`config.mk`:
```
export PLATFORM = ihp-sg13g2
export DESIGN_NAME = delay_timer_arbiter
export DESIGN_NICKNAME = d
export VERILOG_FILES = /design/src/rtl/delay_timer_arbiter.sv
export SDC_FILE = /design/constraint.sdc
export NUM_CORES = 1
export LEC_CHECK = 0
export BUFFER_PORTS_ARGS = -buffer_cell sg13g2_buf_2
export CAP_MARGIN = 30
export CORE_ASPECT_RATIO = 1.4
export CORE_MARGIN = 25
export CORE_UTILIZATION = 30
export CTS_CLUSTER_DIAMETER = 30
export CTS_CLUSTER_SIZE = 7
export DETAILED_ROUTE_END_ITERATION = 12
export GPL_ROUTABILITY_DRIVEN = 0
export MAX_ROUTING_LAYER = Metal4
export SLEW_MARGIN = 20
export SYNTH_ARGS = -nofsm -noshare
export SYNTH_HDL_FRONTEND = slang
export SYNTH_SLANG_ARGS = --single-unit
```
`constraint.sdc`:
```
create_clock -name clk -period 2.4 [get_ports clk]
set_clock_uncertainty 0.05 [all_clocks]
set_input_delay 0.48 -clock clk [delete_from_list [all_inputs] [get_ports clk]]
set_output_delay 0.48 -clock clk [all_outputs]
set_load 0.05 [all_outputs]
```
`src/rtl/delay_timer_arbiter.sv`:
```
// Round-robin arbiter for four requesters sharing one prescaled delay timer.
// The winner's delay is latched at grant and counted down in base ticks of DIV clocks.
module delay_timer_arbiter #(
    parameter int DIV   = 50000000,
    parameter int CNT_W = 8
) (
    input  logic               clk,
    input  logic               reset_n,
    input  logic [3:0]         req,
    input  logic [4*CNT_W-1:0] req_delay,
    input  logic               abort,
    output logic [3:0]         grant,
    output logic [3:0]         done,
    output logic               busy,
    output logic [CNT_W-1:0]   remaining
);

    localparam int PRE_W = (DIV > 1) ? $clog2(DIV) : 1;
    localparam logic [PRE_W-1:0] PRE_RELOAD = PRE_W'(DIV - 1);

    typedef enum logic [1:0] {
        IDLE = 2'd0,
        RUN  = 2'd1,
        DONE = 2'd2
    } state_t;

    state_t           state_reg;
    logic [1:0]       ptr_reg;
    logic [1:0]       owner_reg;
    logic [PRE_W-1:0] pre_reg;
    logic [CNT_W-1:0] rem_reg;
    logic [3:0]       grant_reg;
    logic [3:0]       done_reg;
    logic             busy_reg;

    logic [CNT_W-1:0] delay_arr [4];
    logic             win_valid;
    logic [1:0]       win_idx;
    logic [1:0]       cand;
    logic [CNT_W-1:0] win_delay;

    generate
        for (genvar gi = 0; gi < 4; gi++) begin : g_delay
            assign delay_arr[gi] = req_delay[CNT_W*gi +: CNT_W];
        end
    endgenerate

    // Scan from the highest offset down so the candidate closest to ptr wins.
    always_comb begin
        win_valid = 1'b0;
        win_idx   = ptr_reg;
        cand      = ptr_reg;
        for (int k = 3; k >= 0; k--) begin
            cand = ptr_reg + 2'(k);
            if (req[cand]) begin
                win_valid = 1'b1;
                win_idx   = cand;
            end
        end
    end

    assign win_delay = delay_arr[win_idx];

    always_ff @(posedge clk) begin
        if (!reset_n) begin
            state_reg <= IDLE;
            ptr_reg   <= 2'd0;
            owner_reg <= 2'd0;
            pre_reg   <= PRE_RELOAD;
            rem_reg   <= '0;
            grant_reg <= 4'b0000;
            done_reg  <= 4'b0000;
            busy_reg  <= 1'b0;
        end else begin
            done_reg <= 4'b0000;
            case (state_reg)
                IDLE: begin
                    if (win_valid) begin
                        owner_reg <= win_idx;
                        pre_reg   <= PRE_RELOAD;
                        busy_reg  <= 1'b1;
                        if (win_delay != '0) begin
                            state_reg <= RUN;
                            grant_reg <= 4'b0001 << win_idx;
                            rem_reg   <= win_delay;
                        end else begin
                            state_reg <= DONE;
                            done_reg  <= 4'b0001 << win_idx;
                            rem_reg   <= '0;
                        end
                    end
                end
                RUN: begin
                    if (abort) begin
                        state_reg <= IDLE;
                        grant_reg <= 4'b0000;
                        rem_reg   <= '0;
                        busy_reg  <= 1'b0;
                        pre_reg   <= PRE_RELOAD;
                        ptr_reg   <= owner_reg + 2'd1;
                    end else if (pre_reg == '0) begin
                        pre_reg <= PRE_RELOAD;
                        // remaining is always >= 1 in RUN; the 1 -> 0 step ends the run
                        if (rem_reg == CNT_W'(1)) begin
                            rem_reg   <= '0;
                            grant_reg <= 4'b0000;
                            state_reg <= DONE;
                            done_reg  <= 4'b0001 << owner_reg;
                        end else begin
                            rem_reg <= rem_reg - CNT_W'(1);
                        end
                    end else begin
                        pre_reg <= pre_reg - PRE_W'(1);
                    end
                end
                DONE: begin
                    state_reg <= IDLE;
                    busy_reg  <= 1'b0;
                    ptr_reg   <= owner_reg + 2'd1;
                end
                default: begin
                    state_reg <= IDLE;
                    grant_reg <= 4'b0000;
                    busy_reg  <= 1'b0;
                end
            endcase
        end
    end

    assign grant     = grant_reg;
    assign done      = done_reg;
    assign busy      = busy_reg;
    assign remaining = rem_reg;

endmodule
```
# --- Yosys cells after proc, flatten, opt, wreduce, memory -nomap -nowiden ---
# Cells that the tools add are included.
classes:
  addsub: 6
  multipliers: 0
  div: 0
  order_cmp: 5
  eq_ne: 8
  n_shift: 2
  muxes: 52
  n_bitwise: 2
  reduce_logical: 12
ops:
  columns: ["operator", "count"]
  rows:
  - ["$mux 26", 3]
  - ["$mux 8", 7]
  - ["$pmux 26 s2", 1]
  - ["$mux 4", 10]
  - ["$logic_not 26->1", 1]
  - ["$sub 26x1->26 const B", 1]
  - ["$mux 2", 10]
  - ["$bmux 8 s2", 1]
  - ["$pmux 8 s2", 1]
  - ["$lt 2x3->1 const B", 4]
  - ["$pmux 4 s3", 1]
  - ["$mux 1", 10]
  - ["$bmux 1 s2", 4]
  - ["$eq 8x1->1 const B", 1]
  - ["$pmux 2 s2", 2]
  - ["$pmux 4 s2", 1]
  - ["$reduce_and 2->1", 4]
  - ["$reduce_bool 8->1", 1]
  - ["$shl 1x2->4 const A", 2]
  - ["$sub 8x1->8 const B", 1]
  - ["$ne 2x2->1 const B", 3]
  - ["$ne 3x3->1 const B", 2]
  - ["$reduce_and 3->1", 2]
  - ["$reduce_and 5->1", 1]
  - ["other kinds (10)", 13]
totals:
  register_bits: 49
  latchBits: 0
  ramBits: 0
  romBits: 0
  input_bits: 39
  mem_count: 0

# --- Logic depth before layout (Yosys ltp) ---
# Gate-level depths: netlist of the first run.
depth:
  ltp_word: 15
  mapped_depth: 9

# --- Least setup slack after synthesis of the first run ---
# Ideal clock, no wire load.
synth_path:
  path_type: "input to register"
  start: "in req[3]"
  end: "reg grant_reg[0], in the netlist grant[0]"
  setup_time_ns: 0.119
  t_arrival_ns: 1.672
  required_ns: 2.231
  setup_slack_ns: 0.559
  stages: 9
  path_buffers: 2
  cell_sequence: "nor2b_1 a21o_1 o21ai_1 buf_4 buf_16 mux4_1 nor4_2 a21oi_2 mux2_1"
synth_via:
  elab_chain_len: 13
  elab_cells_between_ends: 28
  classes_between: "eq/ne: 2; shift: 1; mux: 22; bitwise: 1; reduce/logical: 2"
synth_lines:
  columns: ["element", "line", "text"]
  rows:
  - ["start: declaration", "9", "input logic [3:0] req,"]
  - ["$bmux 1 s2", "55", "if (req[cand]) begin"]
  - ["$mux 1 (implied by the code)", "55", null]
  - ["$mux 2 (4 in a row)", "55", null]
  - ["$not 2->3 (implied by the code)", "62", "assign win_delay = delay_arr[win_idx];"]
  - ["$bmux 8 s2", "62", null]
  - ["$mux 8 (implied by the code) (2 in a row)", "62", null]
  - ["$reduce_bool 8->1", "82", "if (win_delay != '0) begin"]
  - ["$ne 2x2->1 (no line)", null, null]
  - ["$reduce_and 5->1 (no line)", null, null]
  - ["end signal: assignment", "84", "grant_reg <= 4'b0001 << win_idx;"]
  - ["end: declaration", "32", "logic [3:0] grant_reg;"]
# Parallel ways exist; a longest one is shown, timed or not. The select of a mux whose other input is x is not followed.
# A chain may end at the register's enable or synchronous reset.

# --- Worst setup path in the final report of the first run ---
layout_path:
  start: "in req[2]"
  end: "reg grant_reg[3], in the netlist grant[3]"
# Same word-level chain as after synthesis.

==> impl_metrics.csv, run 1 <==
group,metric,value,unit
floorplanning,placementRows,40,
routing,drc,0,
setup_path,worstSetupPathType,"in2reg",
timing,setup_viol,0,
setup_path,cp.arrival,2.17,ns
timing,drv_fanout,0,
clock_tree,post_cts_resized,0,
routing,firstDrtPassIters,4,
cells_and_area,syn_to_final_growth,20.8,%
hold_path,hold_path.class,"reg2reg",
floorplanning,initial_core_util,31.2,%
setup_path,crit_fanout,5,
clock_tree,cts_setup_buffers,0,
setup_path,cp_top_family,"compound AO/OA/AOI/OAI gates",
setup_path,cp_cell_sequence,"buf_2, nor2b_1, nand3b_1, a22oi_1, buf_1, mux4_1, nor4_2, a21oi_2, mux2_1",
floorplanning,die_h,206,µm
timing,drv_slew,0,
global_route,antenna_found_initial,0,
cells_and_area,drive_gt1_share,15.8,%
clock_tree,path_clk_slew,0.03,ns
global_route,grt_max_degree,9,
routing,drtAntennaViolNets,0,
yosys,yosysTopAreaCell,"dfrbpq_1",
cells_and_area,n_fill_cell,1106,
floorplanning,boundaryPins,56,
yosys,synth_comb_area_leader,"simple AND/OR/NAND/NOR gates",
floorplanning,coreArea,16800,µm²
yosys,synth_compound_area_share,11.0,%
placed_design,portBuffers,55,
power_and_ir_drop,ir_worst_vdd,2490,µV
routing,routed-wl-metal4,567,µm
yosys,synth_area_per_cell,16.8,µm²
routing,num_vias,2603,
floorplanning,n_tap_cell,0,
floorplanning,die_area,33300,µm²
global_route,grt_pass1_vias,2609,
cells_and_area,n_antenna_cell,0,
power_and_ir_drop,p_leak,0.671,µW
clock_tree,clock_path_buffers,2,
setup_path,start_kind,"input pin",
cells_and_area,fin_nets,471,
power_and_ir_drop,power,1860,µW
clock_tree,root_buffer,"buf_8",
placed_design,place_inst,421,
routing,dr_wl_metal3,4230,µm
cells_and_area,largest_register_ff_count,26,
timing,fmax,463,MHz
placed_design,dp_hpwl,9020,µm
floorplanning,fp.dieW,162,µm
timing,tightestPinTransition,0.449,ns
yosys,synthMuxAreaShare,7.21,%
clock_tree,cts.sinks,49,
timing,tns,0,ns
setup_path,crit_buf_inv,2,
clock_tree,numCtsBuffers,9,
setup_path,slowest_stage,"a22oi_1",
timing,period_share,90.1,%
setup_path,crit_path_end_kind,"flop",
routing,drtIter0Drc,175,
cells_and_area,fin_cells,437,
clock_tree,cts_tree,"built",
yosys,synth.distinct_cells,33,
timing,slew_headroom,82.1,%
flow_run,cap_violations,0,
outcome,status,"complete, no violations",
yosys,seq_area_frac_synth,45.9,%
yosys,synth_area,5230,µm²
yosys,synth-simple-area-share,27.6,%
routing,routed_wl,11100,µm
clock_tree,cts_hold_buf,0,
power_and_ir_drop,power_density,294,nW/µm²
setup_path,max_stage_delay,0.32,ns
timing,hold_ws,0.280,ns
yosys,synth_area_leaders,"dfrbpq_1, mux4_1, o21ai_1",
setup_path,critPathRequiredTime,2.41,ns
global_route,grt_usage,6.47,%
routing,post_drt_wl_per_cell,25.4,µm
yosys,synthXorXnorAreaFrac,4.44,%
global_route,grt-ovfl-total,0,
global_route,grt_first_pass_wirelength,17300,µm
yosys,synth.top_cell.area_share,45.9,%
clock_tree,clk_latency,0.18,ns
timing,grt_setup_unrepaired,"false",
timing,min_period,2.16,ns
timing,hold_viol,0,
yosys,yosys_warnings,1,
routing,drt-metal2-wl,6310,µm
yosys,ys_seq_elements,49,
routing,avgViaCountPerCell,5.96,
yosys,syn-instance-count,312,
clock_tree,h-tree-depth,3,
yosys,synth_flop_cell,"dfrbpq_1",
==> cell usage after synthesis, types with 5 or more instances <==
library cell  count
dfrbpq_1         49
nand2_1          29
o21ai_1          27
nor2_1           26
a21oi_1          25
nor3_1           16
inv_1            12
nand3_1          12
nor4_1           12
xnor2_1          12
and2_1           10
nand3b_1          9
mux4_1            8
buf_1             7
nor2b_1           7
nand2b_1          6
or3_1             5
==> cell type report <==
| cell class | count | area [µm²] | area share, % |
|---|---|---|---|
| clock buffer | 9 | 212 | 3.36 |
| clock inverter | 7 | 38.1 | 0.603 |
| inverter | 12 | 65.3 | 1.03 |
| multi-input combinational | 239 | 2630 | 41.6 |
| sequential | 49 | 2400 | 38.0 |
| tie | 49 | 356 | 5.63 |
| timing repair buffer | 72 | 622 | 9.85 |
==> placed cells by master, fill, tap and decap left out, types with 2 or more instances in the layout <==
cell type,instances
a21o_1,3
a21oi_1,25
a221oi_1,2
a22oi_1,2
and2_1,10
and4_1,3
buf_1,17
buf_2,55
buf_8,9
dfrbpq_1,49
inv_1,19
mux2_1,4
mux4_1,8
nand2_1,29
nand2b_1,6
nand3_1,12
nand3b_1,9
nand4_1,4
nor2_1,26
nor2b_1,7
nor3_1,16
nor4_1,12
nor4_2,4
o21ai_1,27
or2_1,3
or3_1,5
or4_1,4
tiehi,49
xnor2_1,12
xor2_1,4
==> worst reg2reg max path: cells and delay by family (launching register included) <==
kind            cells  stage delay (ns)
compound gates      2             0.50
simple gates        3             0.47
mux                 2             0.40
buf+inv             1             0.26
flops               1             0.22
==> final timing paths <==
check	slack [ns]	cells past startpoint	startpoint	endpoint
setup / recovery	0.24	9	req[2]	grant[3]$_SDFFE_PN0P_
hold / removal	0.28	2	pre_reg[24]$_SDFFE_PN0P_	pre_reg[24]$_SDFFE_PN0P_
setup reg to reg	0.40	8	ptr_reg[0]$_SDFFE_PN0P_	grant[3]$_SDFFE_PN0P_
hold reg to reg	0.28	2	pre_reg[24]$_SDFFE_PN0P_	pre_reg[24]$_SDFFE_PN0P_
==> per-layer routing <==
layer	up-vias	part of all wire, %	global-route usage [%]
Metal5	-	0	-
Metal4	0	5.1	0.0545
Metal3	88	38	6.28
Metal2	1149	57	13.1
Metal1	1366	-	-
==> stage by stage <==
stage | cell area, µm² | util, % | setup WS (ns)
final | 6320 | 37.7 | 0.239
after global routing | 6320 | 37.7 | 0.125
after CTS | 6320 | 37.7 | 0.275
after detailed placement | 6070 | 36.2 | 0.0934
after global placement | 6070 | 36.2 | 0.182
after floorplan | 5580 | - | 0.559
==> cell families (layout without fill, tap and decap cells) <==
family / after synthesis / count (layout)
AO/OA/AOI/OAI: 60 / 60
XOR/XNOR: 16 / 16
buffers and inverters: 23 / 100
flip-flops: 49 / 49
multiplexers: 12 / 12
other: 1 / 49
AND/OR/NAND/NOR: 151 / 151
==> power by group <==
group | switching [µW] | internal (µW)
Sequential | 18.2 | 1090
Combinational | 152 | 100
Clock | 208 | 285
Total | 378 | 1480
Note: power is estimated with default switching activity, not from simulation.
==> inputs of run 2 (changes only) <==
--- a/config.mk
+++ b/config.mk
@@ -14,7 +14,10 @@
 export CTS_CLUSTER_SIZE = 7
 export DETAILED_ROUTE_END_ITERATION = 12
 export GPL_ROUTABILITY_DRIVEN = 0
+export GPL_TIMING_DRIVEN = 0
+export HOLD_SLACK_MARGIN = 0.08
 export MAX_ROUTING_LAYER = Metal4
+export PLACE_DENSITY = 0.6
 export SLEW_MARGIN = 20
 export SYNTH_ARGS = -nofsm -noshare
 export SYNTH_HDL_FRONTEND = slang
==> run 2 against run 1 <==
Effect of this change:
- fmax down 5.4%
- final cell count up 0.46%
- register-to-register slack worse by 0.17 ns
- sequential cell count unchanged
- core utilization up 0.41 points
- cell area up 1.1%
- non-clock buffer count up 2
- first-iteration DRC count down 8.6%
- combinational power up 5%
- via count up 2.2%
- critical endpoint is now grant[0]$_SDFFE_PN0P_
- largest power group unchanged
- highest routed layer unchanged
==> impl_metrics.csv, run 2 (synthesized netlist as in run 1, its figures left out) <==
group,metric,value,unit
outcome,status,"complete, no violations",
setup_path,cp.arrival,2.29,ns
cells_and_area,layout_common_cells,"buf_2, dfrbpq_1, tiehi",
power_and_ir_drop,clkPwrFrac,26.7,%
cells_and_area,fin_cells,439,
cells_and_area,final_util,38.1,%
global_route,grt_first_pass_wirelength,18000,µm
timing,period_share,95.2,%
setup_path,critPathRequiredTime,2.41,ns
hold_path,min_from,"pre_reg[24]$_SDFFE_PN0P_",
routing,avgViaCountPerCell,6.06,
floorplanning,fp.dieW,162,µm
routing,firstDrtPassIters,4,
timing,drv_slew,0,
setup_path,r2r_start,"ptr_reg[1]$_SDFFE_PN0P_",
floorplanning,die_h,206,µm
clock_tree,cts_tree,"built",
power_and_ir_drop,share_comb_of_total_power,14.1,%
global_route,antenna_found_initial,0,
setup_path,worstSetupPathType,"in2reg",
setup_path,crit_fanout,8,
clock_tree,cts_hold_buf,0,
clock_tree,h-tree-depth,3,
cells_and_area,fin_nets,473,
timing,tightestPinTransition,0.377,ns
clock_tree,cts_setup_buffers,0,
routing,post_drt_wl_per_cell,26.7,µm
routing,drc,0,
timing,hold_ws,0.273,ns
placed_design,dp_hpwl,9520,µm
global_route,grt_max_degree,9,
cells_and_area,largest_register_ff_count,26,
timing,slew_headroom,85.0,%
floorplanning,coreArea,16800,µm²
clock_tree,clock_path_buffers,2,
floorplanning,placementRows,40,
timing,hold_viol,0,
power_and_ir_drop,power_density,294,nW/µm²
floorplanning,die_area,33300,µm²
timing,grt_setup_unrepaired,"false",
setup_path,start_kind,"input pin",
timing,layout_setup_ws,0.116,ns
routing,routed_wl,11700,µm
floorplanning,boundaryPins,56,
placed_design,portBuffers,55,
power_and_ir_drop,p_seq_share,59.3,%
cells_and_area,syn_to_final_growth,22.1,%
clock_tree,path_clk_slew,0.03,ns
cells_and_area,drive_gt1_share,16.6,%
timing,drv_fanout,0,
cells_and_area,final_common_cell,"buf_2",
power_and_ir_drop,ir_worst_vdd,2390,µV
timing,setup_viol,0,
cells_and_area,n_antenna_cell,0,
flow_run,cap_violations,0,
routing,drt-metal2-wl,6630,µm
clock_tree,cts.sinks,49,
power_and_ir_drop,p_leak,0.666,µW
floorplanning,initial_core_util,31.2,%
timing,min_period,2.28,ns
setup_path,cp-startpoint,"req[2]",
global_route,grt_pass1_vias,2667,
placed_design,dpl_worst_slack,-0.0716,ns
power_and_ir_drop,power.switching,389,µW
power_and_ir_drop,intPower,1490,µW
routing,num_vias,2659,
routing,drtIter0Drc,160,
clock_tree,numCtsBuffers,9,
global_route,grt_usage,6.76,%
hold_path,hold_path.class,"reg2reg",
setup_path,reg2reg_slack,0.23,ns
global_route,grt-ovfl-total,0,
routing,dr_wl_metal3,4500,µm
power_and_ir_drop,p_sw_share,20.7,%
cells_and_area,n_fill_cell,1110,
floorplanning,n_tap_cell,0,
clock_tree,clk_latency,0.18,ns
routing,drtAntennaViolNets,0,
clock_tree,root_buffer,"buf_8",
timing,fmax,438,MHz
setup_path,crit_path_end_kind,"flop",
routing,routed-wl-metal4,603,µm
placed_design,place_inst,423,
==> run 2: final timing paths <==
kind                            cells after the start                       end
worst min-delay path                                2  pre_reg[24]$_SDFFE_PN0P_
worst max-delay path                               11     grant[0]$_SDFFE_PN0P_
worst max register to register                     10     grant[0]$_SDFFE_PN0P_
worst min register to register                      2  pre_reg[24]$_SDFFE_PN0P_
==> run 2: cell type report <==
| type | instances | area (µm²) | area share [%] |
|---|---|---|---|
| plain buffers | 11 | 134 | 2.10 |
| multi-input cells | 239 | 2630 | 41.1 |
| tie cells | 49 | 356 | 5.57 |
| repair buffers | 63 | 557 | 8.72 |
| clock inverters | 7 | 38.1 | 0.596 |
| flip-flops and latches | 49 | 2400 | 37.6 |
| clock buffers | 9 | 212 | 3.32 |
| inverters | 12 | 65.3 | 1.02 |
==> run 2: routing by layer <==
metal | GRT usage (%) | part of all wire (%) | up-vias
Metal5 | - | 0 | -
Metal4 | 0.272 | 5.1 | 0
Metal3 | 6.37 | 38 | 82
Metal2 | 13.8 | 57 | 1204
Metal1 | - | - | 1373
==> run 2: per-stage QoR <==
stage / setup TNS, ns / instance area (µm²) / total power [µW]
finish: 0 / 6390 / 1880
global route: 0 / 6390 / 1950
CTS: 0 / 6390 / 1900
detailed placement: -0.320 / 6140 / 1390
global placement: 0 / 6080 / 1380
floorplan: 0 / 5580 / 1300
==> run 2: power by group through the flow <==
stage / Sequential (µW) / Combinational [µW] / Clock [µW]
2_1_floorplan: 1150 / 148 / 0
3_3_place_gp: 1120 / 257 / 0
3_5_place_dp: 1120 / 264 / 0
4_1_cts: 1110 / 266 / 519
5_1_grt: 1110 / 289 / 549
6_report: 1110 / 265 / 500
==> run 2: repair_timing <==
item,4_1_cts,5_1_grt
endpoints found under the hold margin,0,0
setup endpoints to repair,0,2
resized for setup,0,0
==> run 2: worst max-delay path: stages <==
cell     delay, ns
buf_2         0.08
nor3_1        0.05
a21o_1        0.12
o21ai_1       0.09
buf_4         0.17
buf_16        0.09
buf_1         0.23
mux4_1        0.34
nor4_2        0.28
a21oi_2       0.19
mux2_1        0.17
==> inputs of run 3 (changes only) <==
--- a/config.mk
+++ b/config.mk
@@ -9,16 +9,15 @@
 export CAP_MARGIN = 30
 export CORE_ASPECT_RATIO = 1.4
 export CORE_MARGIN = 25
-export CORE_UTILIZATION = 30
+export CORE_UTILIZATION = 28
 export CTS_CLUSTER_DIAMETER = 30
 export CTS_CLUSTER_SIZE = 7
 export DETAILED_ROUTE_END_ITERATION = 12
 export GPL_ROUTABILITY_DRIVEN = 0
-export GPL_TIMING_DRIVEN = 0
+export GPL_TIMING_DRIVEN = 1
 export HOLD_SLACK_MARGIN = 0.08
 export MAX_ROUTING_LAYER = Metal4
-export PLACE_DENSITY = 0.6
-export SLEW_MARGIN = 20
+export PLACE_DENSITY = 0.58
 export SYNTH_ARGS = -nofsm -noshare
 export SYNTH_HDL_FRONTEND = slang
 export SYNTH_SLANG_ARGS = --single-unit
==> run 3 against run 2 <==
Effect of this change:
- largest cell class unchanged
- global-route usage is 0.65 points lower
- critical path depth is 1 lower
- core utilization is 3.2 points lower
- final cell count is 0.46% lower
- die area is 5.1% higher
- clock power hardly changed
- clock-buffer cell count stayed put
- wire length is 4.1% lower
- worst hold slack better by 0.0019 ns
- critical endpoint unchanged
- first-iteration DRC count is 3.8% higher
- sequential cell count stayed put
==> impl_metrics.csv, run 3 (synthesized netlist as in run 1, its figures left out) <==
group,metric,value,unit
floorplanning,die_area,35100,µm²
placed_design,dp_hpwl,9230,µm
clock_tree,clock_path_buffers,2,
routing,drtIter0Drc,166,
clock_tree,cts_setup_buffers,0,
cells_and_area,fin_cells,437,
timing,period_share,85.4,%
global_route,grt_usage,6.11,%
routing,avgViaCountPerCell,5.93,
floorplanning,boundaryPins,56,
setup_path,crit_fanout,8,
timing,tightestPinTransition,0.430,ns
setup_path,cp.arrival,2.06,ns
setup_path,slowest_stage,"mux4_1",
cells_and_area,layout_common_cells,"buf_2, dfrbpq_1, tiehi",
timing,hold_viol,0,
floorplanning,fp.dieW,166,µm
setup_path,start_kind,"input pin",
placed_design,portBuffers,55,
clock_tree,cts_hold_buf,0,
routing,firstDrtPassIters,4,
timing,setup_viol,0,
outcome,status,"complete, no violations",
cells_and_area,syn_to_final_growth,21.5,%
cells_and_area,largest_register_ff_count,26,
floorplanning,coreArea,18200,µm²
global_route,grt_pass1_vias,2631,
cells_and_area,fin_nets,471,
timing,slew_headroom,82.9,%
clock_tree,numCtsBuffers,9,
setup_path,critPathRequiredTime,2.41,ns
clock_tree,clk_latency,0.17,ns
floorplanning,n_tap_cell,0,
cells_and_area,n_antenna_cell,0,
routing,drtAntennaViolNets,0,
power_and_ir_drop,power_density,293,nW/µm²
timing,drv_fanout,0,
cells_and_area,final_common_cell,"buf_2",
setup_path,crit_path_end_kind,"flop",
clock_tree,cts_tree,"built",
power_and_ir_drop,p_leak,0.764,µW
floorplanning,initial_core_util,28.7,%
global_route,antenna_found_initial,0,
timing,drv_slew,0,
clock_tree,path_clk_slew,0.03,ns
timing,fmax,488,MHz
timing,tns,0,ns
global_route,grt_max_degree,9,
flow_run,cap_violations,0,
power_and_ir_drop,ir_worst_vdd,3050,µV
routing,num_vias,2590,
floorplanning,placementRows,42,
setup_path,worstSetupPathType,"in2reg",
global_route,grt_first_pass_wirelength,17300,µm
timing,hold_ws,0.275,ns
routing,routed_wl,11200,µm
placed_design,place_inst,421,
timing,grt_setup_unrepaired,"false",
cells_and_area,drive_gt1_share,16.7,%
power_and_ir_drop,power,1870,µW
global_route,grt-ovfl-total,0,
clock_tree,h-tree-depth,3,
clock_tree,root_buffer,"buf_8",
routing,post_drt_wl_per_cell,25.7,µm
setup_path,max_stage_delay,0.30,ns
clock_tree,cts.sinks,49,
clock_tree,post_cts_resized,0,
setup_path,path_common_cell,"buf_2",
floorplanning,die_h,212,µm
routing,drc,0,
timing,min_period,2.05,ns
hold_path,hold_path.class,"reg2reg",
setup_path,cp_cell_sequence,"buf_2, nor3_1, a21o_1, o21ai_1, buf_8, buf_2, mux4_1, nor4_2, a21oi_2, mux2_1",
==> run 3: path summary, 6_finish.rpt <==
kind | startpoint | endpoint | cells after the start | slack [ns]
max | req[3] | grant[0]$_SDFFE_PN0P_ | 10 | 0.35
min | pre_reg[24]$_SDFFE_PN0P_ | pre_reg[24]$_SDFFE_PN0P_ | 2 | 0.27
max reg2reg | ptr_reg[1]$_SDFFE_PN0P_ | grant[0]$_SDFFE_PN0P_ | 9 | 0.48
min reg2reg | pre_reg[24]$_SDFFE_PN0P_ | pre_reg[24]$_SDFFE_PN0P_ | 2 | 0.27
==> run 3: per-layer routing <==
layer   routed length (µm)  global-route usage (%)
Metal2                5590                    10.3
Metal3                5500                    7.66
Metal4                 156                       0
Metal5                   0                       -
==> run 3: final cells by class <==
class                      count  area, µm²
clock buffer                   9        212
clock inverter                 7       38.1
fill                        1209      11900
inverter                      12       65.3
multi-input combinational    239       2630
sequential                    49       2400
tie                           49        356
timing repair buffer          72        659
==> run 3: through the flow <==
stage,cell area [µm²],setup slack [ns],utilization (%)
2_1_floorplan,5580,0.559,-
3_3_place_gp,6110,0.258,33.5
3_5_place_dp,6110,0.197,33.5
4_1_cts,6360,0.387,34.9
5_1_grt,6360,0.286,34.9
6_report,6360,0.351,34.9
==> run 3: where the power goes <==
part	switching [µW]	internal, µW	total (µW)
logic	150	106	256
registers	18.3	1090	1110
clock network	211	285	497
total	380	1480	1870
==> run 3: worst max-delay path, delay by kind of cell <==
family,cells,cell delay [ns]
AOI/OAI and AO/OA,3,0.42
and+or+nand+nor,2,0.34
muxes,2,0.46
buffers and inverters,3,0.35
